===== src/rtl/cfg_axis_pattern_pkg.sv =====
// Shared constants for the cfg-bus driven AXI-Stream pattern source:
// register word addresses, CTRL/STATUS bit positions, FSM encodings and
// the saturating COUNT increment.
package cfg_axis_pattern_pkg;

  // Register word addresses
  localparam int REG_CTRL   = 0;
  localparam int REG_LENGTH = 1;
  localparam int REG_BASE   = 2;
  localparam int REG_STEP   = 3;
  localparam int REG_STATUS = 4;
  localparam int REG_COUNT  = 5;

  // CTRL bits (write-only, self-clearing pulses)
  localparam int CTRL_START = 0;
  localparam int CTRL_ABORT = 1;

  // STATUS bits
  localparam int STAT_BUSY    = 0;
  localparam int STAT_DONE    = 1;
  localparam int STAT_ABORTED = 2;

  // FSM state encodings
  localparam logic [0:0] ST_IDLE = 1'b0;
  localparam logic [0:0] ST_RUN  = 1'b1;

  // COUNT sticks at all-ones instead of wrapping back to zero
  function automatic logic [31:0] sat_inc32(input logic [31:0] v);
    return (v == 32'hFFFF_FFFF) ? v : v + 32'd1;
  endfunction

endpackage


===== src/rtl/cfg_axis_pattern.sv =====
// AXI-Stream arithmetic pattern source programmed over the cfg register bus.
// The CPU writes LENGTH/BASE/STEP, pulses CTRL.start, and the block emits
// BASE, BASE+STEP, ... for LENGTH beats with tlast on the final one.
// Progress is visible through STATUS and COUNT on the registered read port.
//
// Stream handshake: a beat transfers on a rising edge where axis_tvalid and
// axis_tready are both high. Once axis_tvalid is raised it stays high until
// that transfer, and axis_tdata holds steady meanwhile; axis_tlast only ever
// rises while stalled (abort), it never falls. axis_tvalid does not depend on
// axis_tready.
module cfg_axis_pattern
  import cfg_axis_pattern_pkg::*;
#(
  parameter int DATA_WIDTH = 32,
  parameter int CFG_AWIDTH = 5,
  parameter int CFG_DWIDTH = 32
) (
  input  logic                  clk,
  input  logic                  rst,
  input  logic [CFG_DWIDTH-1:0] cfg_wr_data,
  input  logic [CFG_AWIDTH-1:0] cfg_wr_addr,
  input  logic                  cfg_wr_en,
  output logic [CFG_DWIDTH-1:0] cfg_rd_data,
  input  logic [CFG_AWIDTH-1:0] cfg_rd_addr,
  input  logic                  cfg_rd_en,
  output logic [DATA_WIDTH-1:0] axis_tdata,
  output logic                  axis_tvalid,
  input  logic                  axis_tready,
  output logic                  axis_tlast,
  output logic [0:0]            dbg_state
);

  // Programmed registers
  logic [31:0]           length_q;
  logic [DATA_WIDTH-1:0] base_q;
  logic [DATA_WIDTH-1:0] step_q;

  // Run state: shadow copies taken at start so mid-run writes cannot disturb it
  logic [0:0]            state_q;
  logic [31:0]           rem_q;
  logic [DATA_WIDTH-1:0] data_q;
  logic [DATA_WIDTH-1:0] step_sh_q;
  logic                  abort_pend_q;

  // Reported status
  logic                  done_q;
  logic                  aborted_q;
  logic [31:0]           count_q;

  logic                  wr_ctrl;
  logic                  start_req;
  logic                  abort_req;
  logic                  busy;
  logic                  last_beat;
  logic                  fire;
  logic [CFG_DWIDTH-1:0] rd_mux;

  assign wr_ctrl   = cfg_wr_en && (cfg_wr_addr == CFG_AWIDTH'(REG_CTRL));
  assign start_req = wr_ctrl && cfg_wr_data[CTRL_START];
  assign abort_req = wr_ctrl && cfg_wr_data[CTRL_ABORT];

  assign busy      = (state_q == ST_RUN);
  // A pending abort turns the beat currently on the bus into the last one
  assign last_beat = busy && ((rem_q == 32'd1) || abort_pend_q);
  assign fire      = busy && axis_tready;

  assign axis_tvalid = busy;
  assign axis_tlast  = last_beat;
  assign axis_tdata  = data_q;
  assign dbg_state   = state_q;

  // R/W configuration registers; CTRL, STATUS, COUNT and unmapped writes fall through
  always_ff @(posedge clk) begin
    if (rst) begin
      length_q <= '0;
      base_q   <= '0;
      step_q   <= '0;
    end else if (cfg_wr_en) begin
      case (cfg_wr_addr)
        CFG_AWIDTH'(REG_LENGTH): length_q <= 32'(cfg_wr_data);
        CFG_AWIDTH'(REG_BASE):   base_q   <= DATA_WIDTH'(cfg_wr_data);
        CFG_AWIDTH'(REG_STEP):   step_q   <= DATA_WIDTH'(cfg_wr_data);
        default: ;
      endcase
    end
  end

  // Run FSM: start loads shadows, each handshake advances the sequence
  always_ff @(posedge clk) begin
    if (rst) begin
      state_q      <= ST_IDLE;
      rem_q        <= '0;
      data_q       <= '0;
      step_sh_q    <= '0;
      abort_pend_q <= 1'b0;
      done_q       <= 1'b0;
      aborted_q    <= 1'b0;
      count_q      <= '0;
    end else begin
      case (state_q)
        ST_IDLE: begin
          // Abort alone is ignored here; start wins over a simultaneous abort
          if (start_req) begin
            count_q      <= '0;
            aborted_q    <= 1'b0;
            abort_pend_q <= 1'b0;
            if (length_q != 32'd0) begin
              state_q   <= ST_RUN;
              rem_q     <= length_q;
              data_q    <= base_q;
              step_sh_q <= step_q;
              done_q    <= 1'b0;
            end else begin
              // Empty run completes immediately without any beat
              done_q <= 1'b1;
            end
          end
        end
        ST_RUN: begin
          // Repeated start is ignored while busy
          if (abort_req) begin
            abort_pend_q <= 1'b1;
          end
          if (fire) begin
            count_q <= sat_inc32(count_q);
            data_q  <= data_q + step_sh_q;
            rem_q   <= rem_q - 32'd1;
            if (last_beat) begin
              state_q      <= ST_IDLE;
              done_q       <= 1'b1;
              aborted_q    <= abort_pend_q;
              abort_pend_q <= 1'b0;
            end
          end
        end
        default: state_q <= ST_IDLE;
      endcase
    end
  end

  // Read mux; unmapped addresses and CTRL read as zero
  always_comb begin
    rd_mux = '0;
    case (cfg_rd_addr)
      CFG_AWIDTH'(REG_LENGTH): rd_mux = CFG_DWIDTH'(length_q);
      CFG_AWIDTH'(REG_BASE):   rd_mux = CFG_DWIDTH'(base_q);
      CFG_AWIDTH'(REG_STEP):   rd_mux = CFG_DWIDTH'(step_q);
      CFG_AWIDTH'(REG_STATUS): begin
        rd_mux[STAT_BUSY]    = busy;
        rd_mux[STAT_DONE]    = done_q;
        rd_mux[STAT_ABORTED] = aborted_q;
      end
      CFG_AWIDTH'(REG_COUNT):  rd_mux = CFG_DWIDTH'(count_q);
      default: ;
    endcase
  end

  // Registered read data, zero whenever no read was strobed
  always_ff @(posedge clk) begin
    if (rst) begin
      cfg_rd_data <= '0;
    end else if (cfg_rd_en) begin
      cfg_rd_data <= rd_mux;
    end else begin
      cfg_rd_data <= '0;
    end
  end

endmodule


===== config.mk =====
export PLATFORM = asap7
export DESIGN_NAME = cfg_axis_pattern
export DESIGN_NICKNAME = d
export VERILOG_FILES = /design/src/rtl/cfg_axis_pattern_pkg.sv /design/src/rtl/cfg_axis_pattern.sv
export SDC_FILE = /design/constraint.sdc
export NUM_CORES = 1
export LEC_CHECK = 0
export ABC_AREA = 1
export BUFFER_PORTS_ARGS = -buffer_cell BUFx4_ASAP7_75t_R
export CORE_UTILIZATION = 40
export CORNER = WC
export DETAILED_ROUTE_END_ITERATION = 8
export PLACE_DENSITY = 0.72
export SYNTH_ARGS = -nofsm -noshare
export SYNTH_HDL_FRONTEND = slang
export SYNTH_SLANG_ARGS = --single-unit

===== constraint.sdc =====
# times in ps, capacitances in fF
create_clock -name clk -period 420 [get_ports clk]
set_input_delay 84 -clock clk [delete_from_list [all_inputs] [get_ports clk]]
set_output_delay 84 -clock clk [all_outputs]
set_load 1 [all_outputs]

===== asap7_excerpts/config.mk =====
# Some lines of asap7/config.mk
# The design's config.mk overrides what is set with ?=.
export DONT_USE_CELLS          = *x1p*_ASAP7* *xp*_ASAP7*
export DONT_USE_CELLS          += SDF* ICG*
export IO_PLACER_H             ?= M4
export IO_PLACER_V             ?= M5
export MIN_ROUTING_LAYER       ?= M2
export MIN_CLK_ROUTING_LAYER   ?= M4
export MAX_ROUTING_LAYER       ?= M7

===== asap7_excerpts/tech.lef =====
# Some lines of asap7/lef/asap7_tech_1x_201209.lef
LAYER M2
  TYPE ROUTING ;
  DIRECTION HORIZONTAL ;
  WIDTH 0.018 ;
  PITCH 0.045 0.036 ;
END M2
LAYER M3
  TYPE ROUTING ;
  DIRECTION VERTICAL ;
  PITCH 0.036 ;
  WIDTH 0.018 ;
END M3
LAYER M4
  TYPE ROUTING ;
  DIRECTION HORIZONTAL ;
  PITCH 0.048 ;
  WIDTH 0.024 ;
END M4
LAYER M5
  TYPE ROUTING ;
  DIRECTION VERTICAL ;
  PITCH 0.048 ;
  WIDTH 0.024 ;
END M5
LAYER M6
  TYPE ROUTING ;
  DIRECTION HORIZONTAL ;
  PITCH 0.064 ;
  WIDTH 0.032 ;
END M6
LAYER M7
  TYPE ROUTING ;
  DIRECTION VERTICAL ;
  PITCH 0.064 ;
  WIDTH 0.032 ;
  TYPE ROUTING ;
  DIRECTION VERTICAL ;
END M7
# Some lines of asap7/lef/asap7sc7p5t_28_R_1x_220121a.lef
SITE asap7sc7p5t
  CLASS CORE ;
  SIZE 0.054 BY 0.270 ;
END asap7sc7p5t

===== asap7_excerpts/setRC.tcl =====
# Some lines of asap7/setRC.tcl
# kohm/um and fF/um, for estimates until the routed wires are extracted.
set_layer_rc -layer M2 -resistance 4.62311E-02 -capacitance 1.84542E-01
set_layer_rc -layer M3 -resistance 3.63251E-02 -capacitance 1.53955E-01
set_layer_rc -layer M4 -resistance 2.03083E-02 -capacitance 1.89434E-01
set_layer_rc -layer M5 -resistance 1.93005E-02 -capacitance 1.71593E-01
set_layer_rc -layer M6 -resistance 1.18619E-02 -capacitance 1.76146E-01
set_layer_rc -layer M7 -resistance 1.25311E-02 -capacitance 1.47030E-01
set_wire_rc -signal -resistance 3.23151E-02 -capacitance 1.73323E-01
set_wire_rc -clock -resistance 5.13971E-02 -capacitance 1.44549E-01

===== asap7_excerpts/cells.lib =====
/* Parts of the Liberty data used for synthesis and timing (excerpt, values as in the source).
   Cells: for some kinds of gate, the type with the most total area after synthesis of run 1. It
   also covers part of the worst setup path after synthesis of run 1. Some of that path's arcs have
   their delay table, with only the index points near the path's slews and loads. Of an arc's
   conditions, only those that set its delay on the path are kept. Units and nominal conditions, the
   same in each file, are given once. Other cells, attributes and tables are omitted. */
/* asap7/lib/NLDM/asap7sc7p5t_AO_RVT_SS_nldm_211120.lib.gz */
library (asap7sc7p5t_AO_RVT_SS_nldm_211120) {
  delay_model : table_lookup;
  capacitive_load_unit (1,ff);
  leakage_power_unit : "1pW";
  time_unit : "1ps";
  voltage_unit : "1V";
  input_threshold_pct_fall : 50;
  input_threshold_pct_rise : 50;
  nom_temperature : 100;
  nom_voltage : 0.63;
  output_threshold_pct_fall : 50;
  output_threshold_pct_rise : 50;
  slew_lower_threshold_pct_fall : 10;
  slew_lower_threshold_pct_rise : 10;
  slew_upper_threshold_pct_fall : 90;
  slew_upper_threshold_pct_rise : 90;
  operating_conditions (PVT_0P63V_100C) {
    process : 1;
    temperature : 100;
    voltage : 0.63;
  }
  cell (AOI21x1_ASAP7_75t_R) {
    area : 0.11664;
    leakage_power () {
      value : 1808.77;
    }
    pin (Y) {
      direction : output;
      function : "(!A1 * !B) + (!A2 * !B)";
    }
    pin (A1) {
      direction : input;
      capacitance : 1.02945;
    }
    pin (A2) {
      direction : input;
      capacitance : 0.885352;
    }
    pin (B) {
      direction : input;
      capacitance : 1.06635;
    }
  }
}
/* asap7/lib/NLDM/asap7sc7p5t_INVBUF_RVT_SS_nldm_220122.lib.gz */
library (asap7sc7p5t_INVBUF_RVT_SS_nldm_211120) {
  lu_table_template (delay_template_7x7_x1) {
    variable_1 : input_net_transition;
    variable_2 : total_output_net_capacitance;
  }
  cell (BUFx2_ASAP7_75t_R) {
    area : 0.0729;
    leakage_power () {
      value : 1885.9;
    }
    pin (Y) {
      direction : output;
      function : "A";
    }
    pin (A) {
      direction : input;
      capacitance : 0.5065;
    }
  }
  cell (BUFx6f_ASAP7_75t_R) {
    area : 0.1458;
    pin (Y) {
      direction : output;
      function : "A";
      timing () {
        related_pin : "A";
        timing_sense : positive_unate;
        timing_type : combinational;
        cell_fall (delay_template_7x7_x1) {
          index_1 ("10, 20, 40, 80");
          index_2 ("5.76, 11.52");
          values ( \
            "28.6431, 34.2268", \
            "32.1925, 37.8381", \
            "39.0962, 44.7122", \
            "49.4843, 55.4354" \
          );
        }
      }
    }
    pin (A) {
      direction : input;
      capacitance : 1.11924;
    }
  }
}
/* asap7/lib/NLDM/asap7sc7p5t_OA_RVT_SS_nldm_211120.lib.gz */
library (asap7sc7p5t_OA_RVT_SS_nldm_211120) {
  lu_table_template (delay_template_7x7_x1) {
    variable_1 : input_net_transition;
    variable_2 : total_output_net_capacitance;
  }
  cell (OA21x2_ASAP7_75t_R) {
    area : 0.10206;
    pin (Y) {
      direction : output;
      function : "(A1 * B) + (A2 * B)";
      timing () {
        related_pin : "B";
        timing_sense : positive_unate;
        timing_type : combinational;
        when : "(A1 * !A2)";
        cell_rise (delay_template_7x7_x1) {
          index_1 ("10, 20");
          index_2 ("1.44, 2.88");
          values ( \
            "32.7354, 38.5181", \
            "35.238, 41.0318" \
          );
        }
      }
    }
    pin (A1) {
      direction : input;
      capacitance : 0.513005;
    }
    pin (A2) {
      direction : input;
      capacitance : 0.542924;
    }
    pin (B) {
      direction : input;
      capacitance : 0.531608;
    }
  }
}
/* asap7/lib/NLDM/asap7sc7p5t_SEQ_RVT_SS_nldm_220123.lib */
library (asap7sc7p5t_SEQ_RVT_SS_nldm_220123) {
  lu_table_template (delay_template_7x7) {
    variable_1 : input_net_transition;
    variable_2 : total_output_net_capacitance;
  }
  cell (DFFHQNx1_ASAP7_75t_R) {
    area : 0.2916;
    leakage_power () {
      value : 3148.24;
    }
    pin (QN) {
      direction : output;
      function : "IQN";
      timing () {
        related_pin : "CLK";
        timing_sense : non_unate;
        timing_type : rising_edge;
        cell_fall (delay_template_7x7) {
          index_1 ("5, 10");
          index_2 ("1.44, 2.88, 5.76, 11.52");
          values ( \
            "77.2515, 90.3294, 109.369, 140.568", \
            "79.0601, 92.1511, 111.196, 142.39" \
          );
        }
      }
    }
    pin (CLK) {
      direction : input;
      capacitance : 0.446638;
    }
    pin (D) {
      direction : input;
      capacitance : 0.524726;
    }
    ff (IQN,IQNN) {
      clocked_on : "CLK";
      next_state : "!D";
    }
  }
}
/* asap7/lib/NLDM/asap7sc7p5t_SIMPLE_RVT_SS_nldm_211120.lib.gz */
library (asap7sc7p5t_SIMPLE_RVT_SS_nldm_211120) {
  lu_table_template (delay_template_7x7_x1) {
    variable_1 : input_net_transition;
    variable_2 : total_output_net_capacitance;
  }
  cell (AND2x2_ASAP7_75t_R) {
    area : 0.08748;
    pin (Y) {
      direction : output;
      function : "(A * B)";
      timing () {
        related_pin : "B";
        timing_sense : positive_unate;
        timing_type : combinational;
        cell_rise (delay_template_7x7_x1) {
          index_1 ("20, 40, 80, 160");
          index_2 ("1.44, 2.88, 5.76");
          values ( \
            "32.8624, 38.5289, 48.544", \
            "39.1545, 44.7979, 54.791", \
            "48.3686, 54.1786, 64.3634", \
            "61.0362, 67.081, 77.093" \
          );
        }
      }
    }
    pin (A) {
      direction : input;
      capacitance : 0.447496;
    }
    pin (B) {
      direction : input;
      capacitance : 0.490388;
    }
  }
  cell (NAND2x1_ASAP7_75t_R) {
    area : 0.08748;
    leakage_power () {
      value : 1019.9;
    }
    pin (Y) {
      direction : output;
      function : "(!A) + (!B)";
      timing () {
        related_pin : "B";
        timing_sense : negative_unate;
        timing_type : combinational;
        cell_rise (delay_template_7x7_x1) {
          index_1 ("10, 20, 40");
          index_2 ("1.44, 2.88");
          values ( \
            "18.9133, 28.3629", \
            "22.3197, 31.8669", \
            "29.3877, 39.2225" \
          );
        }
      }
    }
    pin (A) {
      direction : input;
      capacitance : 0.924899;
    }
    pin (B) {
      direction : input;
      capacitance : 0.924444;
    }
  }
}

The excerpt's cells in the synthesized netlist of run 1
Instances and area
  DFFHQNx1: number 260, area of all instances 75.816 µm²
  NAND2x1: number 230, area of all instances 20.120 µm²
  AOI21x1: number 169, area of all instances 19.712 µm²
  BUFx2: number 191, area of all instances 13.924 µm²
  OA21x2: number 83, area of all instances 8.471 µm²
  AND2x2: number 70, area of all instances 6.124 µm²
  BUFx6f: number 1, area of all instances 0.146 µm²
  types not in the excerpt (29): number 1023, area of all instances 92.073 µm²
  all cells: number 2027, area of all instances 236.386 µm²

Slew, load and delay along the worst setup path after synthesis of run 1
OpenSTA, ideal clock, no wires.
Start of the path
  path type: register to register
  launch clock arrival: 0.0 ps
Arc by arc
  DFFHQNx1: arc CLK to QN, transitions rise to fall, input slew 0.0 ps, fanout 3, load capacitance 3.69 fF, cell delay 93.8 ps, output arrival 93.8 ps
  NOR2x2: arc B to Y, transitions fall to rise, input slew 62.4 ps, fanout 3, load capacitance 3.25 fF, cell delay 32.6 ps, output arrival 126.4 ps
  NAND2x2: arc B to Y, transitions rise to fall, input slew 42.6 ps, fanout 2, load capacitance 2.44 fF, cell delay 21.7 ps, output arrival 148.1 ps
  NOR2x2: arc B to Y, transitions fall to rise, input slew 23.9 ps, fanout 8, load capacitance 4.58 fF, cell delay 28.2 ps, output arrival 176.3 ps
  AND2x4: arc B to Y, transitions rise to rise, input slew 46.2 ps, fanout 4, load capacitance 3.97 fF, cell delay 41.3 ps, output arrival 217.7 ps
  NAND2x2: arc B to Y, transitions rise to fall, input slew 22.6 ps, fanout 4, load capacitance 3.45 fF, cell delay 19.5 ps, output arrival 237.2 ps
  NOR2x2: arc A to Y, transitions fall to rise, input slew 24.2 ps, fanout 4, load capacitance 3.15 fF, cell delay 24.8 ps, output arrival 262.0 ps
  AND2x4: arc B to Y, transitions rise to rise, input slew 32.1 ps, fanout 4, load capacitance 3.58 fF, cell delay 36.8 ps, output arrival 298.8 ps
  NOR2x2: arc B to Y, transitions rise to fall, input slew 20.9 ps, fanout 5, load capacitance 3.68 fF, cell delay 21.7 ps, output arrival 320.5 ps
  BUFx6f: arc A to Y, transitions fall to fall, input slew 38.4 ps, fanout 10, load capacitance 6.00 fF, cell delay 38.8 ps, output arrival 359.3 ps
  NAND2x1: arc B to Y, transitions fall to rise, input slew 17.9 ps, fanout 4, load capacitance 2.80 fF, cell delay 30.6 ps, output arrival 389.9 ps
  AND2x2: arc B to Y, transitions rise to rise, input slew 51.3 ps, fanout 1, load capacitance 0.53 fF, cell delay 38.2 ps, output arrival 428.0 ps
  OA21x2: arc B to Y, transitions rise to rise, input slew 15.2 ps, fanout 1, load capacitance 0.52 fF, cell delay 30.3 ps, output arrival 458.4 ps
At the end point
  data arrival time: 458.4 ps
  required time: 391.8 ps
  setup slack: -66.6 ps

==> impl_metrics.tcl, run 1 <==
set metrics [dict create \
    fmax_mhz 1962 \
    cellPowerDensity_nw_per_um2 3925 \
    layout-drive-gt1-share 0.4091 \
    crit_buf_inv 2 \
    die_w_um 26.31 \
    wl_m4_um 598 \
    hold_end "count_q[17]$_SDFFE_PP0P_" \
    avgSynthCellArea_um2 0.1166 \
    drc 0 \
    drv_cap 0 \
    worstPathRequired_ps 336 \
    dr.first_iter.drc_count 347 \
    clockRootBuffer "BUFx8" \
    cts_tree "built" \
    cp.arrival_ps 426 \
    relSlewSlack 0.4776 \
    antenna_cells 0 \
    crit_path_max_fanout 2 \
    ant_nets 0 \
    ys_seq_elements 260 \
    rsz0062_at_grt "yes" \
    yosysSeqAreaShare 0.3207 \
    grt_max_degree 49 \
    gp_congestion 0.5949 \
    regToRegSetupSlack_ps -63 \
    synth_area_leader_cell "DFFHQNx1" \
    clock_path_buffers 3 \
    reg2reg_depth 11 \
    core_um2 582.6 \
    fin_crit_ps 509.7 \
    ys_top_cells_by_area "DFFHQNx1, NAND2x1, AOI21x1, BUFx2, INVx1" \
    hold_viol_final 0 \
    drv_slew 0 \
    reg2reg_to "axis_tdata[30]$_SDFFE_PP0P_" \
    crit_type "reg -> out" \
    critPathMaxStageDelay_ps 87 \
    crit_family "simple AND/OR/NAND/NOR gates" \
    dpl.hpwl_um 4639 \
    initial_core_util 0.4057 \
    cts.sinks 260 \
    cts_buffers 16 \
    routed_wl_um 5860 \
    hold_path_class "in -> reg" \
    worstMarginPinSlew_ps 167.2 \
    slowest_stage "DFFHQNx1" \
    status "finished, violations left" \
    finClkSkew_ps 12.89 \
    netlist-cell-type-count 36 \
    io_pins 114 \
    port_buffers 113 \
    fin_nets 2423 \
    wl_m3_um 2822 \
    grt_pass1_wl_um 8879 \
    netlist_area_um2 236.4 \
    clkTransAtPathRegs_ps 24 \
    timing.rr.start "step_sh_q[0]$_SDFFE_PP0P_" \
    worst_slack_ps -89.72 \
    wire_per_inst_um 2.290 \
    vias 18640 \
    ys_warn_count 1 \
    synthCells 2027 \
    ir_worst_vdd_v 0.002729 \
    h-tree-depth 1 \
    insertion_delay_ps 124 \
    final_util 0.4918 \
    fp.dieH_um 26.31 \
    grt_pass1_vias 16880 \
    wl_m2_um 2340 \
    fin_tns_setup_ps -2625 \
    worst_hold_slack_ps 13.87 \
    rows 89 \
    synthDominantCellAreaShare 0.3207 \
    avgViaCountPerCell 7.286 \
    firstDrtPassIters 4 \
    globalRouteOverflowTotal 0 \
    worstHoldPathCells 2 \
    power.static_leakage_nw 4551 \
    hp-start "rst" \
    syn_nets 2075 \
    violations "setup timing" \
    die-area_um2 692.2 \
    crit_path_frequent_cell "NAND2x1" \
    grt_use_total 0.09852 \
    start_kind "register" \
    crit_chain "AND2x4 > NAND2x2 > NOR2x2 > NAND2x1 > INVx1 > NAND2x1 > OAI21x1 > BUFx4f" \
    synthToLayoutAreaGrowth_pct 21.22 \
    finalCritPeriodShare 1.214 \
    ctsHoldBuffers 0 \
    worstSetupEndpointType "output pin" \
    finalSetupViolations 85 \
]
==> how the worst max path moves through the flow <==
stage,start,to,slack [ps],depth (start not counted)
after floorplan,count_q[1]$_SDFFE_PP0P_,count_q[31]$_SDFFE_PP0P_,-60,11
after global placement,cfg_wr_en,count_q[20]$_SDFFE_PP0P_,-88,12
after detailed placement,cfg_wr_en,count_q[22]$_SDFFE_PP0P_,-95,12
after CTS,rem_q[11]$_SDFFE_PP0P_,axis_tlast,-88,8
after global routing,rem_q[11]$_SDFFE_PP0P_,axis_tlast,-105,8
final,rem_q[11]$_SDFFE_PP0P_,axis_tlast,-90,8
==> per-layer routing <==
| layer | up-vias | global-route usage | part of all wire |
|---|---|---|---|
| M6 | 0 | 0 | 0 |
| M5 | 0 | 0.01261 | 0.017 |
| M2 | 10020 | 0.2472 | 0.40 |
| M1 | 7280 | - | - |
| M4 | 115 | 0.01788 | 0.10 |
| M3 | 1234 | 0.1989 | 0.48 |
| M7 | - | 0 | 0 |
==> layout make-up <==
cell class              count  area, um2
well taps                 178      5.190
inverters                 313      14.45
flip-flops and latches    260      75.85
multi-input cells        1257      135.3
repair buffers            526      49.05
repair inverters            1     0.1166
clock inverters             3     0.5832
clock buffers              21      5.978
fillers                  2753      296.1
==> metrics by stage <==
step / setup slack [ps] / area [um2] / std cells / total power [mW]
global placement: -87.80 / 268.4 / 2463 / 0.6880
global route: -105.4 / 286.5 / 2559 / 1.146
CTS: -88.27 / 283.9 / 2539 / 1.123
floorplan: -59.79 / 239.0 / 2027 / 0.6663
detailed placement: -94.61 / 268.4 / 2463 / 0.6886
finish: -89.72 / 286.5 / 2559 / 1.125
==> what timing repair did <==
action                     CTS  global route
setup buffers               49            35
pin swaps                   95            89
gates cloned                 5             0
setup endpoints to repair  121           120
gates resized for setup    124            63
==> power breakdown <==
part / leakage [nW] / internal [mW] / total (mW) / switching (mW)
logic: 3760 / 0.0385 / 0.0888 / 0.0465
registers: 654 / 0.584 / 0.588 / 0.00323
clock network: 137 / 0.240 / 0.448 / 0.208
total: 4550 / 0.863 / 1.12 / 0.257
==> state kept, by name (all words and copies together) (netlist names) <==
signal,count
count_q,32
length_q,32
base_q,32
cfg_rd_data,32
step_sh_q,32
aborted_q,1
abort_pend_q,1
rem_q,32
axis_tvalid,1
step_q,32
axis_tdata,32
done_q,1
==> Yosys cell counts (all sizes together) <==
cell / count
AND2: 72
AND3: 40
AND4: 17
AO21: 107
AO22: 7
AO221: 1
AO32: 60
AOI21: 169
AOI211: 2
AOI22: 19
AOI221: 2
BUF: 197
DFFHQN: 260
FA: 1
INV: 313
NAND2: 235
NAND3: 10
NOR2: 138
NOR3: 2
OA21: 83
OA211: 96
OA22: 3
OAI21: 93
OAI22: 4
OR2: 17
OR3: 10
OR4: 7
XNOR2: 33
XOR2: 29
==> kinds of logic after synthesis <==
kind of cell             share of synthesized area
AND/OR/NAND/NOR                             0.2115
buffers and inverters                       0.1194
XOR/XNOR                                   0.04207
adder cells (fa/ha/maj)                  0.0008635
flip-flops                                  0.3207
AO/OA/AOI/OAI                               0.3054
==> worst register-to-register path: cells and delay by family (launching register included) <==
| kind | cells | stage delay, ps |
|---|---|---|
| fa+ha+maj | 1 | 63 |
| buf+inv | 1 | 48 |
| flops | 1 | 84 |
| compound gates | 5 | 137 |
| simple gates | 4 | 123 |
==> cell usage in the layout (no fill, tap or decap), types with 4 or more instances in the layout <==
master    Yosys  routed
OR2x2        17      17
AND4x1       17      13
BUFx16f       0      15
NAND2x1     230     209
INVx1       311     284
AND2x2       70      66
XOR2x2       29      29
BUFx3         5      56
AND2x4        2       6
AO21x1      107     107
NAND2x2       5      26
BUFx4f        0       5
INVx3         0       4
BUFx6f        1      63
INVx2         2      20
OAI22x1       4       4
DFFHQNx1    260     259
OA211x2      96      96
OR4x1         7       7
NOR2x2        5      23
XNOR2x2      33      33
AO22x1        7       6
BUFx4         0     109
BUFx12f       0       8
BUFx5         0       4
OA21x2       83      83
OAI21x1      93      93
AOI21x1     169     169
BUFx2       191     281
AND3x1       40      37
AOI22x1      19      19
AND4x2        0       4
NAND3x1       9       8
AO32x1       60      60
OR3x1        10      10
NOR2x1      133     115
Power figures use the tool's default switching activity.
==> inputs of run 2 (changes only) <==
Settings changed: RECOVER_POWER set to 25.
==> impl_metrics.tcl, run 2 (synthesis results as in run 1) <==
set metrics [dict create \
    crit_chain "AND2x4 > NAND2x2 > NOR2x2 > NAND2x1 > INVx1 > NAND2x1 > OAI21x1 > BUFx4f" \
    fmax_mhz 1958 \
    cp.arrival_ps 427 \
    worst_hold_slack_ps 14.66 \
    ctsHoldBuffers 0 \
    grt_use_total 0.09852 \
    cellPowerDensity_nw_per_um2 3927 \
    hold_viol_final 0 \
    final_cell_mix "BUFx2, INVx1, DFFHQNx1" \
    fin_total_pwr_mw 1.124 \
    wire_per_inst_um 2.284 \
    finalCritPeriodShare 1.216 \
    fin_crit_ps 510.8 \
    firstDrtPassIters 6 \
    drv_cap 0 \
    slowest_stage "DFFHQNx1" \
    avgViaCountPerCell 7.249 \
    violations "setup timing" \
    crit_path_frequent_cell "NAND2x1" \
    power.static_leakage_nw 4534 \
    timing.rr.start "step_sh_q[0]$_SDFFE_PP0P_" \
    worst_slack_ps -90.84 \
    grt_pass1_vias 16880 \
    port_buffers 113 \
    dr.first_iter.drc_count 401 \
    core_um2 582.6 \
    antenna_cells 0 \
    ir_worst_vdd_v 0.002734 \
    drc 0 \
    cts.sinks 260 \
    finalSetupViolations 84 \
    worstHoldPathCells 2 \
    clkTransAtPathRegs_ps 24 \
    clock_path_buffers 3 \
    globalRouteOverflowTotal 0 \
    vias 18550 \
    drv_slew 0 \
    layout_commonest_cell "BUFx2" \
    relSlewSlack 0.4316 \
    die-area_um2 692.2 \
    regToRegSetupSlack_ps -63 \
    fillers 2760 \
    cts_buffers 16 \
    clockRootBuffer "BUFx8" \
    io_pins 114 \
    fp.dieH_um 26.31 \
    worstPathRequired_ps 336 \
    worstMarginPinSlew_ps 181.9 \
    critPathMaxStageDelay_ps 87 \
    crit_family "simple AND/OR/NAND/NOR gates" \
    crit_type "reg -> out" \
    crit_buf_inv 2 \
    status "finished, violations left" \
    worstSetupEndpointType "output pin" \
    dpl.hpwl_um 4639 \
    hold_end "count_q[17]$_SDFFE_PP0P_" \
    dp_slack_ps -94.61 \
    rsz0062_at_grt "yes" \
    cp-startpoint "rem_q[11]$_SDFFE_PP0P_" \
    finClkSkew_ps 12.84 \
    reg2reg_to "axis_tdata[30]$_SDFFE_PP0P_" \
    final_util 0.4913 \
    routed_wl_um 5846 \
    crit_path_max_fanout 2 \
    synthToLayoutAreaGrowth_pct 21.10 \
    grt_max_degree 49 \
    rows 89 \
    insertion_delay_ps 124 \
    hold_path_class "in -> reg" \
    gp_congestion 0.5949 \
    die_w_um 26.31 \
    reg2reg_depth 11 \
    initial_core_util 0.4057 \
    ant_nets 0 \
    grt_pass1_wl_um 8879 \
    hp-start "rst" \
    fin_nets 2423 \
    cts_tree "built" \
    start_kind "register" \
    layout-drive-gt1-share 0.4091 \
    h-tree-depth 1 \
]
==> run 2: cell count changes in the layout (fill, tap and decap cells not counted) <==
cell    delta
BUFx2      +5
BUFx3      -1
BUFx5      -1
BUFx6f     -3
==> run 2: area by class of cell <==
cell class	count	area [um2]	area share
Clock inverter	3	0.5832	0.002037
Tap cell	178	5.190	0.01813
Multi-Input combinational cell	1257	135.3	0.4728
Inverter	313	14.45	0.05047
Timing Repair Buffer	526	48.77	0.1704
Clock buffer	21	5.978	0.02088
Sequential cell	260	75.85	0.2649
Timing Repair inverter	1	0.1166	0.0004075
==> run 2: per-layer routing <==
layer / part of all wire / wire length [um] / global-route usage / up-vias
M1: - / - / - / 7281
M2: 0.40 / 2337 / 0.2472 / 9997
M3: 0.48 / 2816 / 0.1989 / 1153
M4: 0.10 / 592 / 0.01788 / 118
M5: 0.017 / 99 / 0.01261 / 0
M6: 0 / 0 / 0 / 0
M7: 0 / 0 / 0 / -
==> run 2: where the power goes <==
part           internal (mW)  switching [mW]
clock                  0.240           0.208
combinational         0.0384          0.0465
sequential             0.584         0.00323
total                  0.862           0.257
==> run 2: how the worst max path moves through the flow <==
stage               slack, ps                       end  depth (start not counted)
global placement          -88  count_q[20]$_SDFFE_PP0P_                         12
finish                    -91                axis_tlast                          8
CTS                       -88                axis_tlast                          8
detailed placement        -95  count_q[22]$_SDFFE_PP0P_                         12
floorplan                 -60  count_q[31]$_SDFFE_PP0P_                         11
global route             -105                axis_tlast                          8
==> run 2: what timing repair did <==
action	CTS	global route
setup buffers	49	35
hold endpoints to repair	0	0
pin swaps	95	89
gates cloned	5	0
endpoints found under the setup margin	121	120
gates resized for setup	124	63
==> run 2: metrics by stage <==
step	TNS [ps]	cell area, um2	instances
2_1_floorplan	-2884	239.0	2027
3_3_place_gp	-8557	268.4	2463
3_5_place_dp	-9284	268.4	2463
4_1_cts	-2291	283.9	2539
5_1_grt	-3754	286.3	2559
6_report	-2593	286.3	2559
==> inputs of run 3 (changes only) <==
Settings changed: CTS_BUF_LIST set to BUFx8_ASAP7_75t_R.
==> impl_metrics.tcl, run 3 (synthesis results as in run 1) <==
set metrics [dict create \
    h-tree-depth 2 \
    swShare 0.2192 \
    firstDrtPassIters 4 \
    reg2reg_to "axis_tdata[30]$_SDFFE_PP0P_" \
    endpoint "axis_tlast" \
    grt_use_total 0.09988 \
    cts_tree "built" \
    globalRouteOverflowTotal 0 \
    violations "setup timing" \
    dp_slack_ps -94.61 \
    finalSetupViolations 87 \
    rows 89 \
    grt_max_degree 49 \
    relSlewSlack 0.4325 \
    power_frac_seq 0.497 \
    power_switching_uw 259.3 \
    antenna_cells 0 \
    clkTransAtPathRegs_ps 24 \
    io_pins 114 \
    reg2reg_depth 11 \
    worst_slack_ps -85.54 \
    wl_m3_um 2827 \
    synthToLayoutAreaGrowth_pct 22.99 \
    fmax_mhz 1978 \
    cp.arrival_ps 422 \
    layout-drive-gt1-share 0.4131 \
    ctsHoldBuffers 0 \
    drc 0 \
    cts.sinks 260 \
    hold_path_class "in -> reg" \
    power.static_leakage_nw 4654 \
    layout_commonest_cell "INVx1" \
    worstSetupEndpointType "output pin" \
    crit_path_max_fanout 2 \
    regToRegSetupSlack_ps -59 \
    internal_power_uw 918.9 \
    start_kind "register" \
    power_frac_clock 0.426 \
    worstMarginPinSlew_ps 181.6 \
    die-area_um2 692.2 \
    drv_slew 0 \
    insertion_delay_ps 116 \
    final_cell_mix "INVx1, BUFx2, DFFHQNx1" \
    finalCritPeriodShare 1.204 \
    die_w_um 26.31 \
    clock_path_buffers 3 \
    fin_tns_setup_ps -2376 \
    ant_nets 0 \
    grt_pass1_vias 17070 \
    vias 18700 \
    wire_per_inst_um 2.275 \
    hold_viol_final 0 \
    grt_pass1_wl_um 8952 \
    crit_type "reg -> out" \
    wl_m2_um 2320 \
    status "finished, violations left" \
    dr.first_iter.drc_count 405 \
    routed_wl_um 5918 \
    comb_power_share 0.077 \
    worstPathRequired_ps 336 \
    gp_congestion 0.5949 \
    fin_nets 2448 \
    cp-startpoint "rem_q[11]$_SDFFE_PP0P_" \
    drv_cap 0 \
    fp.dieH_um 26.31 \
    timing.rr.start "axis_tdata[0]$_SDFFE_PP0P_" \
    initial_core_util 0.4057 \
    cellPowerDensity_nw_per_um2 4069 \
    fin_total_pwr_mw 1.183 \
    port_buffers 113 \
    finClkSkew_ps 7.824 \
    cts_buffers 34 \
    dpl.hpwl_um 4639 \
    avgViaCountPerCell 7.188 \
    wl_m4_um 637 \
    ir_worst_vdd_v 0.002358 \
    clockRootBuffer "BUFx8" \
    fin_crit_ps 505.5 \
    rsz0062_at_grt "yes" \
    core_um2 582.6 \
]
-- run 3: worst min-delay path by stage --
stage	from	end	slack, ps	depth (start not counted)
3_5_place_dp	step_q[25]$_SDFFE_PP0P_	step_sh_q[25]$_SDFFE_PP0P_	78	1
5_1_grt	rst	count_q[17]$_SDFFE_PP0P_	14	2
3_3_place_gp	step_q[25]$_SDFFE_PP0P_	step_sh_q[25]$_SDFFE_PP0P_	78	1
6_report	rst	count_q[16]$_SDFFE_PP0P_	23	2
2_1_floorplan	step_q[0]$_SDFFE_PP0P_	step_sh_q[0]$_SDFFE_PP0P_	76	1
4_1_cts	rst	count_q[17]$_SDFFE_PP0P_	16	2
-- run 3: repair_timing --
| item | 4_1_cts | 5_1_grt |
|---|---|---|
| setup endpoints to repair | 116 | 131 |
| setup buffers | 48 | 39 |
| resized for setup | 133 | 82 |
| gates cloned | 7 | 2 |
| pin swaps | 96 | 106 |
-- run 3: metal layers --
layer / GRT usage / vias to the layer above / share of wire
M2: 0.2449 / 10030 / 0.39
M5: 0.01785 / 0 / 0.023
M1: - / 7347 / -
M3: 0.1982 / 1189 / 0.48
M7: 0 / - / 0
M6: 0 / 0 / 0
M4: 0.02402 / 127 / 0.11
-- run 3: area by class of cell --
type | instances | area (um2)
repair inverters | 1 | 0.1021
clock buffers | 46 | 8.048
inverters | 313 | 14.43
multi-input cells | 1257 | 135.3
repair buffers | 533 | 50.99
flip-flops and latches | 260 | 75.85
fillers | 2767 | 291.9
clock inverters | 13 | 0.8602
well taps | 178 | 5.190
-- run 3: stage by stage --
step / utilization / instances / hold slack (ps) / instance area, um2
after detailed placement: 0.4606 / 2463 / 78.27 / 268.4
after global placement: 0.4606 / 2463 / 77.73 / 268.4
after CTS: 0.4914 / 2575 / 16.17 / 286.3
after global routing: 0.4990 / 2601 / 13.75 / 290.7
final: 0.4990 / 2601 / 22.50 / 290.7
after floorplan: - / 2027 / 75.57 / 239.0
-- run 3: worst max-delay path, stage by stage, from the launching register on --
cell and delay (ps):
DFFHQNx1 88, AND2x4 42, NAND2x2 20, NOR2x2 24, NAND2x1 23, INVx1 18
NAND2x1 24, OAI21x1 28, BUFx4f 35
-- run 3: power by group through the flow --
stage | clock [mW] | combinational, mW | sequential, mW
floorplan | 0 | 0.0590 | 0.607
global placement | 0 | 0.0805 | 0.608
detailed placement | 0 | 0.0810 | 0.608
CTS | 0.505 | 0.0861 | 0.588
global route | 0.526 | 0.0943 | 0.588
finish | 0.504 | 0.0913 | 0.588
